$ cat src/rtl/memory_ctrl.sv
// Single-request initiator for the memory unit: valid/ready request in, fixed-latency access, held response out.
// Optional write readback check is compiled in with MEM_CTRL_VERIFY_EN.
module memory_ctrl #(
  parameter int ADDR_W    = 3,
  parameter int DATA_W    = 8,
  parameter int READ_LAT  = 2,
  parameter int WRITE_LAT = 2
) (
  input  logic              clk,
  input  logic              rst,
  input  logic              req_valid,
  output logic              req_ready,
  input  logic              req_we,
  input  logic [ADDR_W-1:0] req_addr,
  input  logic [DATA_W-1:0] req_wdata,
  output logic              rsp_valid,
  input  logic              rsp_ready,
  output logic              rsp_is_write,
  output logic [DATA_W-1:0] rsp_rdata,
  output logic              rsp_err,
  output logic              mem_select,
  output logic              mem_op,
  output logic [ADDR_W-1:0] mem_addr,
  output logic [DATA_W-1:0] mem_wdata,
  input  logic [DATA_W-1:0] mem_rdata
);

  localparam int MAX_LAT = (READ_LAT > WRITE_LAT) ? READ_LAT : WRITE_LAT;
  localparam int CNT_W   = $clog2(MAX_LAT) + 1;

  typedef enum logic [2:0] {
    S_IDLE,
    S_ISSUE,
    S_WAIT,
    S_RESP,
    S_RB_ISSUE,
    S_RB_WAIT
  } state_t;

  state_t             state_q, state_d;
  logic               we_q, we_d;
  logic [ADDR_W-1:0]  addr_q, addr_d;
  logic [DATA_W-1:0]  wdata_q, wdata_d;
  logic [CNT_W-1:0]   cnt_q, cnt_d;
  logic [DATA_W-1:0]  rdata_q, rdata_d;
`ifdef MEM_CTRL_VERIFY_EN
  logic               err_q, err_d;
`endif

  always_ff @(posedge clk or posedge rst) begin
    if (rst) begin
      state_q <= S_IDLE;
      we_q    <= 1'b0;
      addr_q  <= '0;
      wdata_q <= '0;
      cnt_q   <= '0;
      rdata_q <= '0;
`ifdef MEM_CTRL_VERIFY_EN
      err_q   <= 1'b0;
`endif
    end else begin
      state_q <= state_d;
      we_q    <= we_d;
      addr_q  <= addr_d;
      wdata_q <= wdata_d;
      cnt_q   <= cnt_d;
      rdata_q <= rdata_d;
`ifdef MEM_CTRL_VERIFY_EN
      err_q   <= err_d;
`endif
    end
  end

  always_comb begin
    state_d = state_q;
    we_d    = we_q;
    addr_d  = addr_q;
    wdata_d = wdata_q;
    cnt_d   = cnt_q;
    rdata_d = rdata_q;
`ifdef MEM_CTRL_VERIFY_EN
    err_d   = err_q;
`endif
    case (state_q)
      S_IDLE: begin
        if (req_valid) begin
          we_d    = req_we;
          addr_d  = req_addr;
          wdata_d = req_wdata;
          state_d = S_ISSUE;
        end
      end
      S_ISSUE: begin
        cnt_d   = we_q ? CNT_W'(WRITE_LAT - 1) : CNT_W'(READ_LAT - 1);
        state_d = S_WAIT;
      end
      S_WAIT: begin
        if (cnt_q == '0) begin
          if (we_q) begin
`ifdef MEM_CTRL_VERIFY_EN
            state_d = S_RB_ISSUE;
`else
            rdata_d = '0;
            state_d = S_RESP;
`endif
          end else begin
            rdata_d = mem_rdata;
`ifdef MEM_CTRL_VERIFY_EN
            err_d   = 1'b0;
`endif
            state_d = S_RESP;
          end
        end else begin
          cnt_d = cnt_q - CNT_W'(1);
        end
      end
`ifdef MEM_CTRL_VERIFY_EN
      S_RB_ISSUE: begin
        cnt_d   = CNT_W'(READ_LAT - 1);
        state_d = S_RB_WAIT;
      end
      S_RB_WAIT: begin
        if (cnt_q == '0) begin
          rdata_d = mem_rdata;
          err_d   = (mem_rdata != wdata_q);
          state_d = S_RESP;
        end else begin
          cnt_d = cnt_q - CNT_W'(1);
        end
      end
`endif
      S_RESP: begin
        if (rsp_ready) state_d = S_IDLE;
      end
      default: state_d = S_IDLE;
    endcase
  end

  // Readback phases reuse the captured address but must present a read op.
  assign req_ready    = (state_q == S_IDLE) & ~rst;
  assign rsp_valid    = (state_q == S_RESP);
  assign rsp_is_write = we_q;
  assign rsp_rdata    = rdata_q;
  assign mem_select   = (state_q == S_ISSUE) | (state_q == S_RB_ISSUE);
  assign mem_op       = we_q & ~((state_q == S_RB_ISSUE) | (state_q == S_RB_WAIT));
  assign mem_addr     = addr_q;
  assign mem_wdata    = wdata_q;
`ifdef MEM_CTRL_VERIFY_EN
  assign rsp_err      = err_q;
`else
  assign rsp_err      = 1'b0;
`endif

endmodule

$ cat config.mk
export PLATFORM = asap7
export DESIGN_NAME = memory_ctrl
export DESIGN_NICKNAME = d
export VERILOG_FILES = /design/src/rtl/memory_ctrl.sv
export SDC_FILE = /design/constraint.sdc
export NUM_CORES = 1
export LEC_CHECK = 0
export BUFFER_PORTS_ARGS = -buffer_cell BUFx3_ASAP7_75t_R
export CORE_MARGIN = 2
export CORE_UTILIZATION = 54
export CORNER = WC
export CTS_CLUSTER_SIZE = 12
export DETAILED_ROUTE_END_ITERATION = 16
export PLACE_DENSITY = 0.84
export REMOVE_ABC_BUFFERS = 1
export SETUP_SLACK_MARGIN = 30.0
export SLEW_MARGIN = 20
export SYNTH_ARGS = -nofsm -noshare
export SYNTH_HDL_FRONTEND = slang
export SYNTH_SLANG_ARGS = --single-unit
$ cat constraint.sdc
# times in ps, capacitances in fF
create_clock -name clk -period 970 [get_ports clk]
set_input_delay 194 -clock clk [delete_from_list [all_inputs] [get_ports clk]]
set_output_delay 194 -clock clk [all_outputs]
set_load 3 [all_outputs]
=== Word level (Yosys, flattened, before mapping) ===
Cells that the tools add are included.

* Shift operators: 0
* Multiplexer cells: 7
* Multipliers: 0
* Reductions and logical operators: 7
* Eq/ne operators: 9
* Bitwise operators: 6
* Add/sub/neg operators: 1
* Div/mod/pow operators: 0
* Magnitude comparators: 0

{| class="wikitable"
|+ Operators with widths
! operator !! number
|-
| case mux 3 bit (4 select lines) || 1
|-
| two-way mux 3 bit || 3
|-
| two-way mux 8 bit || 1
|-
| equality test 3 x 2 -> 1 bit, second input constant || 2
|-
| equality test 3 bit, second input constant || 2
|-
| != test 2 bit, second input constant || 3
|-
| AND reduction 2 bit || 3
|-
| case mux 2 bit (2 select lines) || 1
|-
| equality test 3 x 1 -> 1 bit, second input constant || 1
|-
| logical NOT 3 bit || 1
|-
| AND reduction 3 bit || 1
|-
| bitwise AND 1 bit || 2
|-
| logical NOT 2 bit || 1
|-
| two-way mux 2 bit || 1
|-
| != test 2 x 1 -> 1 bit, second input constant || 1
|-
| inverter 1 bit || 2
|-
| bitwise OR 1 bit || 2
|-
| nonzero test 2 bit || 1
|-
| subtractor 2 x 1 -> 2 bit, second input constant || 1
|}

* Logic and storage cells: 36
* RAM bits: 0
* Memories: 0
* Bits in registers: 25
* Memory bits (read-only): 0
* Latch bits: 0
* Input bits: 24
* Output and inout bits: 25

=== Longest topological paths before layout ===
Gate-level depths: netlist of run 1.

* Word-level depth: 4
* Gate-level depth with buffers: 5
* Mapped depth without buffers: 3

=== Worst setup path after synthesis of run 1 ===
No wires, ideal clock.

* Kind: input-to-output
* From: input port rst
* To: output port req_ready
* Required time: 776.0 ps
* Arrival: 378.7 ps
* Buffers on the path: 0
* Setup slack: 397.3 ps
* Stages: 2
* Cells stage by stage: INVx1 AND2x2

* Cells in the longest elaborated chain, start to end: 2

{| class="wikitable"
|+ RTL lines
! element !! line !! source
|-
| from (decl) || 10 || <nowiki>input logic rst,</nowiki>
|-
| inverter 1 bit || 140 || <nowiki>assign req_ready = (state_q == S_IDLE) & ~rst;</nowiki>
|-
| bitwise AND 1 bit || 140 ||
|-
| to (decl) || 12 || <nowiki>output logic req_ready,</nowiki>
|}

Every way passes these cells.

=== Worst setup path after layout of run 1 ===
* From: register state_q[1]
* To: output port mem_select

* Cells in the longest elaborated chain, start to end: 2
* Elaborated cells on any way between the ends: 3
* Classes of those cells: 2 x eq/ne; 1 x bitwise

{| class="wikitable"
|+ RTL lines
! element !! line !! source
|-
| from (decl) || 40 || <nowiki>state_t state_q, state_d;</nowiki>
|-
| from (signal assigned) || 62 || <nowiki>state_q <= state_d;</nowiki>
|-
| equality test 3 x 1 -> 1 bit / equality test 3 bit (equally long branches) || 144 || <nowiki>assign mem_select = (state_q == S_ISSUE) | (state_q == S_RB_ISSUE);</nowiki>
|-
| bitwise OR 1 bit (*) || 144 ||
|-
| to (decl) || 21 || <nowiki>output logic mem_select,</nowiki>
|}

Every way passes the cells marked *; elsewhere a longest branch is shown, timed or not.

==> results of run 1 <==
## through the flow
stage	setup slack, ps	area [um2]
floorplan	397	17.2
global placement	486	22.6
detailed placement	486	22.6
CTS	413	23.0
global route	398	23.0
finish	415	23.0
## where the power goes
part,total (mW),internal (mW),switching [mW]
logic,0.0663,0.0333,0.0329
clock network,0.0115,0.00521,0.00627
registers,0.0461,0.0376,0.00849
total,0.124,0.0761,0.0476
## layout make-up
class | instances | area, um2
inverters | 23 | 1.02
repair buffers | 48 | 4.18
multi-input cells | 54 | 6.01
tie cells | 25 | 1.09
fillers | 163 | 7.07
clock buffers | 4 | 0.394
well taps | 40 | 1.17
flip-flops and latches | 24 | 9.10
## routing by layer
layer  vias to the layer above  part of all wire
M7                           -                 0
M6                           0                 0
M5                           0              0.11
M4                          36              0.10
M3                          78              0.44
M2                         595              0.34
M1                         459                 -
## synthesized netlist by cell type
cell type     n
NAND2x1      12
NAND3x2       2
INVx1        22
BUFx2         4
TIELOx1       1
AOI21x1       1
BUFx3         1
MAJx2         1
BUFx4f        1
INVx2         1
AND2x6        1
BUFx6f        1
NAND2x2       1
BUFx12f       1
NAND3x1       1
AO21x2        8
OAI21x1       1
AND5x1        8
NOR2x1        2
OA211x2       1
DFFASRHQNx1  24
OR3x1         1
TIEHIx1       1
AND2x2        2
BUFx8         1
OA21x2       12
## tightest hold or removal path, delay by kind of cell (launching register included)
kind / cells / cell delay, ps
and+or+nand+nor: 1 / 17
AOI/OAI and AO/OA: 1 / 24
DFF: 1 / 94
## cells by family after synthesis
kind of cell	count (synthesis)	synth area share
other cells	2	0.00506
flops	24	0.526
fa+ha+maj	1	0.00759
simple gates	30	0.202
buf+inv	32	0.121
compound gates	23	0.138
## placed cells by master (no fill, tap or decap)
cell type     n
AND2x2        2
AND2x6        1
AND5x1        8
AO21x2        8
AOI21x1       1
BUFx2         4
BUFx3        47
BUFx8         1
DFFASRHQNx1  24
INVx1        22
INVx2         1
MAJx2         1
NAND2x1      12
NAND2x2       1
NAND3x1       1
NAND3x2       2
NOR2x1        2
OA211x2       1
OA21x2       12
OAI21x1       1
OR3x1         1
TIEHIx1      24
TIELOx1       1
## registers in the layout, summed over array words and instances (netlist names)
name,flops
state_q,2
rsp_rdata,8
mem_addr,3
cnt_q,2
mem_wdata,8
rsp_is_write,1
## how the worst max path moves through the flow
stage / from / end / slack [ps] / cells after the start
2_1_floorplan: rst / req_ready / 397 / 2
3_3_place_gp: rst / req_ready / 486 / 4
3_5_place_dp: rst / req_ready / 486 / 4
4_1_cts: state_q[1] / mem_select / 413 / 3
5_1_grt: state_q[1] / mem_select / 398 / 3
6_report: state_q[1] / mem_select / 415 / 3
==> summary.md, run 1 <==
| Metric | Value |
|---|---|
| Status | `completed` |
| Busiest layer in global routing | `M2` |
| M2 global-route usage | `0.0911` |
| WP data arrival | `~360 ps` |
| DPL Wire Length | `283 um` |
| Die area | `roughly 93 um2` |
| Fmax | `1800 MHz` |
| Area delta synth->final | `32.8%` |
| Post-synthesis register bit count | `24` |
| Hold Fails Final Rpt | `0` |
| Diode count | `0` |
| Power, Total | `about 0.12 mW` |
| Hold_buf cts | `0` |
| Unrepaired setup endpoints after global routing | `false` |
| Initial core utilization | `0.576` |
| Final worst path period share | `0.572` |
| Hold path start | `mem_wdata[2]` |
| Vias in the first global route | `1144` |
| Post-cts gate resize count | `0` |
| Post-route insts no fill | `around 220` |
| Die H | `9.66 um` |
| Vias | `1168` |
| Hold path cells | `2` |
| Max_cap viols | `0` |
| Worst Setup Start Kind | `flip-flop` |
| Bufs and invs on worst path | `2` |
| Postcts setup bufs | `0` |
| Boundary pin count | `49` |
| R2r setup slk | `between 500 and 600 ps` |
| Leak | `226 nW` |
| Setup CP Type | `flip-flop to primary output` |
| Root buffer cell | `BUFx2` |
| CP Data Required Time | `776 ps` |
| Clock Skew | `~8 ps` |
| Placement Rows | `20` |
| Core Region | `roughly 30 um2` |
| TritonRoute pass-1 iters | `2` |
| Hold WS | `a little over 100 ps` |
| Routed len/inst | `1.56 um` |
| End of the worst hold path | `mem_wdata[2]` |
| Synth area leader | `DFFASRHQNx1` |
| Antenna Nets Post-Route | `0` |
| Worst reg2reg path depth | `2` |
| First-pass GRT wire length | `between 500 and 600 um` |
| CTS tree | `done` |
| YS warnings | `1` |
| Total clock sinks | `24` |
| Routed wl M3 | `150 um` |
| First-iteration detailed-routing DRC count | `12` |
| Placed insts | `214` |
| Slew @ Worst Pin | `about 190 ps` |
| Slowest stage delay, CP | `143 ps` |
| Worst min path class | `flip-flop to flip-flop` |
| DRC | `0` |
| I/O Buffers | `47` |
| M2 WL | `between 100 and 150 um` |
| Share of post-route cells with drive strength above 1 | `0.455` |
| CTS buffer count | `3` |
| Worst-skew pair later-pin latency | `around 70 ps` |
| Slowest-stage cell, CP | `DFFASRHQNx1` |
| Vias per std cell | `around 5.4` |
| Top cells by area, synth | `DFFASRHQNx1 (53%), OA21x2 (7.1%), NAND2x1 (6.1%)` |
| Final min period | `555 ps` |
| GRT Residual Overflow | `0` |
| Clock Path Buffers | `2` |
| GR Util All Layers | `0.0468` |
| Slew HR | `0.407` |
| CP endpoint kind | `primary output` |
| Synth unique cells | `26` |
| Synth Area per Inst | `0.154 um2` |
| Max VDD drop | `approximately 3200 uV` |
| Synthesized instance count | `~110` |
| Pins Over Slew Limit | `0` |
| CP cell instances | `INVx2, NOR2x1, BUFx3` |
| Critical-path maximum fanout | `13` |
| NumNets Final | `203` |
| GRT M4 Usage | `0.0183` |
| Die Wd | `just under 10 um` |
| Sum Neg Setup Slack | `0 ps` |
| Final wirelength | `~340 um` |
| Placer Congestion | `between 0.5 and 0.6` |
| Worst-path clk slew | `about 60 ps` |
| GRT M3 Usage | `0.0885` |
| Synth top area share | `0.526` |
| Finished Core Util | `0.765` |
| Synthesized cell area | `~17 um2` |
| Seq/Total Area, Yosys | `0.526` |
| M4 WL | `~34 um` |
| Family with the most delay on the worst path | `flip-flops` |
| Reg2Reg Launch Point | `state_q[0]` |
| Largest net degree at the start of global routing | `26` |
| Final setup violating endpoints | `0` |
| PwrDens | `5400 nW/um2` |
| Worst r2r dst | `mem_wdata[5]` |
| H-tree levels | `1` |
(Power assumes the default switching activity.)
==> run 2: changes to the inputs <==
Settings changed: ABC_AREA set to 1, CORE_UTILIZATION 54 to 51, PLACE_DENSITY 0.84 to 0.78.
Clock period 970 ps to 520 ps, I/O delays scaled along.
==> run 2 against run 1 <==
Net effect: register-to-register slack got worse by 430 ps; final cell count up 16%; wire length rose by 21%; sequential power is 71% higher; critical path depth is the same; largest cell class unchanged.
==> summary.md, run 2 <==
| Metric | Value |
|---|---|
| CP Data Required Time | `416 ps (was 776 ps)` |
| Leak | `235 nW (was 226 nW)` |
| Boundary pin count | `49 (unchanged)` |
| Hold WS | `44.1 ps (was 102 ps)` |
| TritonRoute pass-1 iters | `2 (unchanged)` |
| WP data arrival | `335 ps (was 361 ps)` |
| Bufs and invs on worst path | `2 (unchanged)` |
| Most frequent cell after synthesis | `OAI21x1 (was DFFASRHQNx1)` |
| CTS buffer count | `3 (unchanged)` |
| Share of post-route cells with drive strength above 1 | `0.301 (was 0.455)` |
| GRT Residual Overflow | `0 (unchanged)` |
| Worst-skew pair later-pin latency | `71 ps (about the same)` |
| Root buffer cell | `BUFx2 (unchanged)` |
| Area delta synth->final | `32.2% (was 32.8%)` |
| Worst-path clk slew | `60 ps (was 59 ps)` |
| Setup CP Type | `flip-flop to primary output (unchanged)` |
| GR Util All Layers | `0.0505 (was 0.0468)` |
| Post-cts gate resize count | `0 (unchanged)` |
| Die Wd | `10.2 um (was 9.66 um)` |
| Critical-path maximum fanout | `6 (was 13)` |
| Placer Congestion | `0.514 (was 0.506)` |
| Core Region | `36.2 um2 (was 30.0 um2)` |
| Pins Over Slew Limit | `0 (unchanged)` |
| NumNets Final | `234 (was 203)` |
| Worst reg2reg path depth | `4 (was 2)` |
| Family with the most delay on the worst path | `flip-flops (unchanged)` |
| Die area | `103 um2 (was 93.3 um2)` |
| Finished Core Util | `0.706 (was 0.765)` |
| Hold Fails Final Rpt | `0 (unchanged)` |
| Most common cell after layout, fill and taps aside | `BUFx3 (unchanged)` |
| Total clock sinks | `24 (unchanged)` |
| CTS tree | `done (unchanged)` |
| First-pass GRT wire length | `662 um (was 559 um)` |
| Status | `completed (unchanged)` |
| Sum Neg Setup Slack | `0 ps (unchanged)` |
| Stages on the worst setup path | `3 (unchanged)` |
| Antenna Nets Post-Route | `0 (unchanged)` |
| Commonest non-fill, non-tap cells in the layout | `BUFx3 (47), OAI21x1 (44), INVx1 (35) (was BUFx3 (47), DFFASRHQNx1 (24), TIEHIx1 (24))` |
| Unrepaired setup endpoints after global routing | `false (unchanged)` |
| Largest net degree at the start of global routing | `15 (was 26)` |
| Synthesized instance count | `139 (was 112)` |
| Dpl ws | `169 ps (was 486 ps)` |
| Synth Area per Inst | `0.139 um2 (was 0.154 um2)` |
| CP endpoint kind | `primary output (unchanged)` |
| Max VDD drop | `3020 uV (was 3180 uV)` |
| Synth top area share | `0.470 (was 0.526)` |
| Initial core utilization | `0.534 (was 0.576)` |
| Clock Path Buffers | `2 (unchanged)` |
| Slew HR | `0.289 (was 0.407)` |
| Ys flop type | `DFFASRHQNx1 (unchanged)` |
| Vias | `1361 (was 1168)` |
| Worst min path class | `primary input to flip-flop (was flip-flop to flip-flop)` |
| Slew @ Worst Pin | `228 ps (was 190 ps)` |
| Vias per std cell | `5.38 (was 5.36)` |
| Async S/R FF share, synth | `1.00 (unchanged)` |
| Final worst path period share | `0.845` |
| Filler cell count | `211 (was 163)` |
| Fmax | `2280 MHz` |
| First-iteration detailed-routing DRC count | `8 (was 12)` |
| Crit path launch | `state_q[1] (unchanged)` |
| Final min period | `about 440 ps` |
| PwrDens | `9760 nW/um2 (was 5400 nW/um2)` |
| Placement Rows | `22 (was 20)` |
| Setup ws final | `80.5 ps (was 415 ps)` |
| CP cell instances | `INVx2, NOR2x1, BUFx3 (unchanged)` |
| Die H | `10.2 um (was 9.66 um)` |
| Vias in the first global route | `1423 (was 1144)` |
| Synth unique cells | `18 (was 26)` |
| Final wirelength | `413 um (was 340 um)` |
| Hold_buf cts | `0 (unchanged)` |
| Clock Skew | `6.57 ps (was 8.10 ps)` |
| Synthesized cell area | `19.3 um2 (was 17.3 um2)` |
| Synth top cells by count | `OAI21x1 (44), INVx1 (35), DFFASRHQNx1 (24) (was DFFASRHQNx1 (24), INVx1 (22), NAND2x1 (12), OA21x2 (12))` |
| Top cells by area, synth | `DFFASRHQNx1 (47%), OAI21x1 (27%), INVx1 (7.9%) (was DFFASRHQNx1 (53%), OA21x2 (7.1%), NAND2x1 (6.1%))` |
| YS warnings | `1 (unchanged)` |
| Power, Total | `0.250 mW (was 0.124 mW)` |
| Hold path cells | `3 (was 2)` |
| Postcts setup bufs | `0 (unchanged)` |
| Max_cap viols | `0 (unchanged)` |
| H-tree levels | `1 (unchanged)` |
| Synth area leader | `DFFASRHQNx1 (unchanged)` |
| Slowest stage delay, CP | `144 ps (was 143 ps)` |
| I/O Buffers | `47 (unchanged)` |
| DRC | `0 (unchanged)` |
| Post-synthesis register bit count | `24 (unchanged)` |
| DPL Wire Length | `351 um (was 283 um)` |
| Reg2Reg Launch Point | `state_q[0] (unchanged)` |
| Slowest-stage cell, CP | `DFFASRHQNx1 (unchanged)` |
| Final setup violating endpoints | `0 (unchanged)` |
| Seq/Total Area, Yosys | `0.470 (was 0.526)` |
| Routed len/inst | `1.63 um (was 1.56 um)` |
| Hold path start | `req_addr[1] (was mem_wdata[2])` |
| Worst Setup Start Kind | `flip-flop (unchanged)` |
| Diode count | `0 (unchanged)` |
==> run 2: final cells by class <==
cell class / instances / area, um2 / share of cell area
multi-input cells: 67 / 7.55 / 0.295
repair buffers: 50 / 4.33 / 0.169
tie cells: 25 / 1.09 / 0.0428
flip-flops and latches: 24 / 9.10 / 0.356
clock buffers: 4 / 0.394 / 0.0154
inverters: 39 / 1.82 / 0.0713
well taps: 44 / 1.28 / 0.0502
==> run 2: tightest hold or removal path, stage by stage <==
cell and delay [ps]:
BUFx3 21, INVx1 12, OAI21x1 12
==> run 2: power breakdown <==
part	leakage [nW]	switching [mW]	total [mW]	internal [mW]
Clock	6.13	0.0123	0.0220	0.00973
Combinational	175	0.0936	0.149	0.0550
Sequential	53.9	0.0113	0.0788	0.0674
==> run 2: kinds of logic (layout without fill, tap and decap cells) <==
| group | count (synthesis) | in the layout | synth area share |
|---|---|---|---|
| buffers and inverters | 46 | 93 | 0.135 |
| DFF | 24 | 24 | 0.470 |
| and+or+nand+nor | 20 | 20 | 0.106 |
| AOI/OAI and AO/OA | 47 | 47 | 0.285 |
| other | 2 | 25 | 0.00452 |
==> run 2: routing by layer <==
metal,vias to the layer above,global-route usage,part of all wire,wire [um]
M7,-,0,0,0
M6,0,0,0,0
M5,0,0.0272,0.094,39
M4,36,0.0232,0.092,38
M3,84,0.103,0.49,204
M2,709,0.0942,0.31,130
M1,532,-,-,-
==> run 2: per-stage QoR <==
step | cells | area (um2)
after floorplan | 155 | 19.6
after CTS | 253 | 25.6
after detailed placement | 249 | 25.2
after global routing | 253 | 25.6
final | 253 | 25.6
after global placement | 249 | 25.2
==> run 2: path summary, 6_finish.rpt <==
check                           slack [ps]            to
worst max register to register         161  mem_wdata[4]
worst max-delay path                    81    mem_select
min in group asynchronous               65  mem_wdata[5]
max in group asynchronous              320  mem_wdata[2]
worst min-delay path                    44   mem_addr[1]
worst min register to register          94  mem_wdata[2]
==> run 3: changes to the inputs <==
Clock period 520 ps to 410 ps, I/O delays scaled along.
==> run 3 against run 2 <==
Net effect: flip-flop and latch count did not move; final cell count rose by 4.3%; combinational power rose by 42%; critical endpoint is now req_ready; largest power group unchanged.
==> summary.md, run 3 (synthesis results as in run 2) <==
| Metric | Value |
|---|---|
| Status | `completed (unchanged)` |
| Initial core utilization | `0.534 (unchanged)` |
| Leak | `257 nW (was 235 nW)` |
| Vias in the first global route | `1438 (was 1423)` |
| Sequential standard cell area | `9.10 um2 (unchanged)` |
| Boundary pin count | `49 (unchanged)` |
| NumNets Final | `245 (was 234)` |
| Critical-path maximum fanout | `4 (was 6)` |
| CP Data Required Time | `328 ps (was 416 ps)` |
| CP endpoint kind | `primary output (unchanged)` |
| Pins Over Slew Limit | `0 (unchanged)` |
| CTS tree | `done (unchanged)` |
| Vias per std cell | `5.40 (was 5.38)` |
| Placed insts | `250 (was 249)` |
| Max VDD drop | `4080 uV (was 3020 uV)` |
| Final wirelength | `404 um (was 413 um)` |
| Die H | `10.2 um (unchanged)` |
| Dpl ws | `63.9 ps (was 169 ps)` |
| Dpl cell area | `25.3 um2 (was 25.2 um2)` |
| DRC | `0 (unchanged)` |
| Clock Path Buffers | `2 (unchanged)` |
| M4 WL | `44 um (was 38 um)` |
| Final setup violating endpoints | `0 (unchanged)` |
| Routed len/inst | `1.53 um (was 1.63 um)` |
| H-tree levels | `1 (unchanged)` |
| Antenna Nets Post-Route | `0 (unchanged)` |
| Core Region | `36.2 um2 (unchanged)` |
| First-iteration detailed-routing DRC count | `29 (was 8)` |
| R2r setup slk | `41 ps (was 161 ps)` |
| Die Wd | `10.2 um (unchanged)` |
| GRT Residual Overflow | `0 (unchanged)` |
| Worst min path class | `primary input to async pin (was primary input to flip-flop)` |
| Multi-input logic area | `7.67 um2 (was 7.55 um2)` |
| Final min period | `390 ps` |
| Fmax | `2570 MHz` |
| Post-route insts no fill | `264 (was 253)` |
| DPL Wire Length | `333 um (was 351 um)` |
| First-pass GRT wire length | `656 um (was 662 um)` |
| Placement Rows | `22 (unchanged)` |
| Clock Skew | `7.88 ps (was 6.57 ps)` |
| Worst-path clk slew | `61 ps (was 60 ps)` |
| Slew HR | `0.302 (was 0.289)` |
| CTS buffer count | `3 (unchanged)` |
| WP data arrival | `308 ps (was 335 ps)` |
| Unrepaired setup endpoints after global routing | `true (was false)` |
| M2 WL | `127 um (was 130 um)` |
| Vias | `1426 (was 1361)` |
| Largest net degree at the start of global routing | `21 (was 15)` |
| PwrDens | `12600 nW/um2 (was 9760 nW/um2)` |
| Commonest non-fill, non-tap cells in the layout | `BUFx3 (49), OAI21x1 (44), INVx1 (35) (was BUFx3 (47), OAI21x1 (44), INVx1 (35))` |
| Share of post-route cells with drive strength above 1 | `0.345 (was 0.301)` |
| Final worst path period share | `0.950` |
| Die area | `103 um2 (unchanged)` |
| Routed wl M3 | `194 um (was 204 um)` |
| Design area | `26.7 um2 (was 25.6 um2)` |
| Root buffer cell | `BUFx2 (unchanged)` |
| Sum Neg Setup Slack | `0 ps (unchanged)` |
| Hold WS | `8.76 ps (was 44.1 ps)` |
| Filler cell count | `199 (was 211)` |
| Most common cell after layout, fill and taps aside | `BUFx3 (unchanged)` |
| Setup ws final | `20.5 ps (was 80.5 ps)` |
| Setup CP Type | `flip-flop to primary output (unchanged)` |
| Placer Congestion | `0.502 (was 0.514)` |
| TritonRoute pass-1 iters | `2 (unchanged)` |
| Crit path launch | `state_q[1] (unchanged)` |
| Finished Core Util | `0.736 (was 0.706)` |
| Worst Setup Start Kind | `flip-flop (unchanged)` |
| I/O Buffers | `47 (unchanged)` |
| Diode count | `0 (unchanged)` |
| Slew @ Worst Pin | `223 ps (was 228 ps)` |
| Hold Fails Final Rpt | `0 (unchanged)` |
| Worst reg2reg path depth | `6 (was 4)` |
| Max_cap viols | `0 (unchanged)` |
| Total clock sinks | `24 (unchanged)` |
| Worst r2r dst | `mem_addr[0] (was mem_wdata[4])` |
| Area delta synth->final | `37.8% (was 32.2%)` |
| Worst-skew pair later-pin latency | `73 ps (was 71 ps)` |
| Reg2Reg Launch Point | `state_q[1] (was state_q[0])` |
| Power, Total | `0.336 mW (was 0.250 mW)` |
| GR Util All Layers | `0.0502 (was 0.0505)` |
[run 3: cell count changes in the layout (fill, tap and decap cells not counted), sizes merged]
| cell | before | now |
|---|---|---|
| BUF | 54 | 65 |
[run 3: worst max-delay path by stage]
stage              endpoint  slack, ps  cells past startpoint
3_5_place_dp   mem_wdata[3]         64                      4
4_1_cts           req_ready         20                      4
5_1_grt           req_ready         11                      4
3_3_place_gp   mem_wdata[3]         70                      4
6_report          req_ready         20                      4
2_1_floorplan     req_ready         56                      2
[run 3: timing repair]
action                                  CTS  global route
endpoints found under the hold margin     0             0
hold buffers                              0             0
endpoints found under the setup margin    3             3
resized for setup                         4             1
gates cloned                              0             0
pin swaps                                 1             0
setup buffers                             5             5
[run 3: where the power goes]
part | internal (mW) | total, mW | switching (mW) | leakage [nW]
logic | 0.0836 | 0.211 | 0.128 | 197
clock network | 0.0123 | 0.0286 | 0.0163 | 6.13
registers | 0.0855 | 0.0956 | 0.0100 | 53.9
total | 0.181 | 0.336 | 0.154 | 257
[run 3: worst max-delay path: stages, from the launching register on]
cell         delay (ps)
DFFASRHQNx1         124
BUFx3                45
NAND2x2              17
NOR2x1               17
BUFx3                33
[run 3: final cells by class]
cell class / instances / area share
clock buffer: 4 / 0.0148
inverter: 39 / 0.0683
multi-input combinational: 67 / 0.288
sequential: 24 / 0.341
tap: 44 / 0.0481
tie: 25 / 0.0410
timing repair buffer: 61 / 0.199
[run 3: layer usage]
layer | up-vias | GRT usage | part of all wire
M1 | 554 | - | -
M2 | 746 | 0.0897 | 0.31
M3 | 85 | 0.101 | 0.48
M4 | 41 | 0.0292 | 0.11
M5 | 0 | 0.0272 | 0.094
M6 | 0 | 0 | 0
M7 | - | 0 | 0
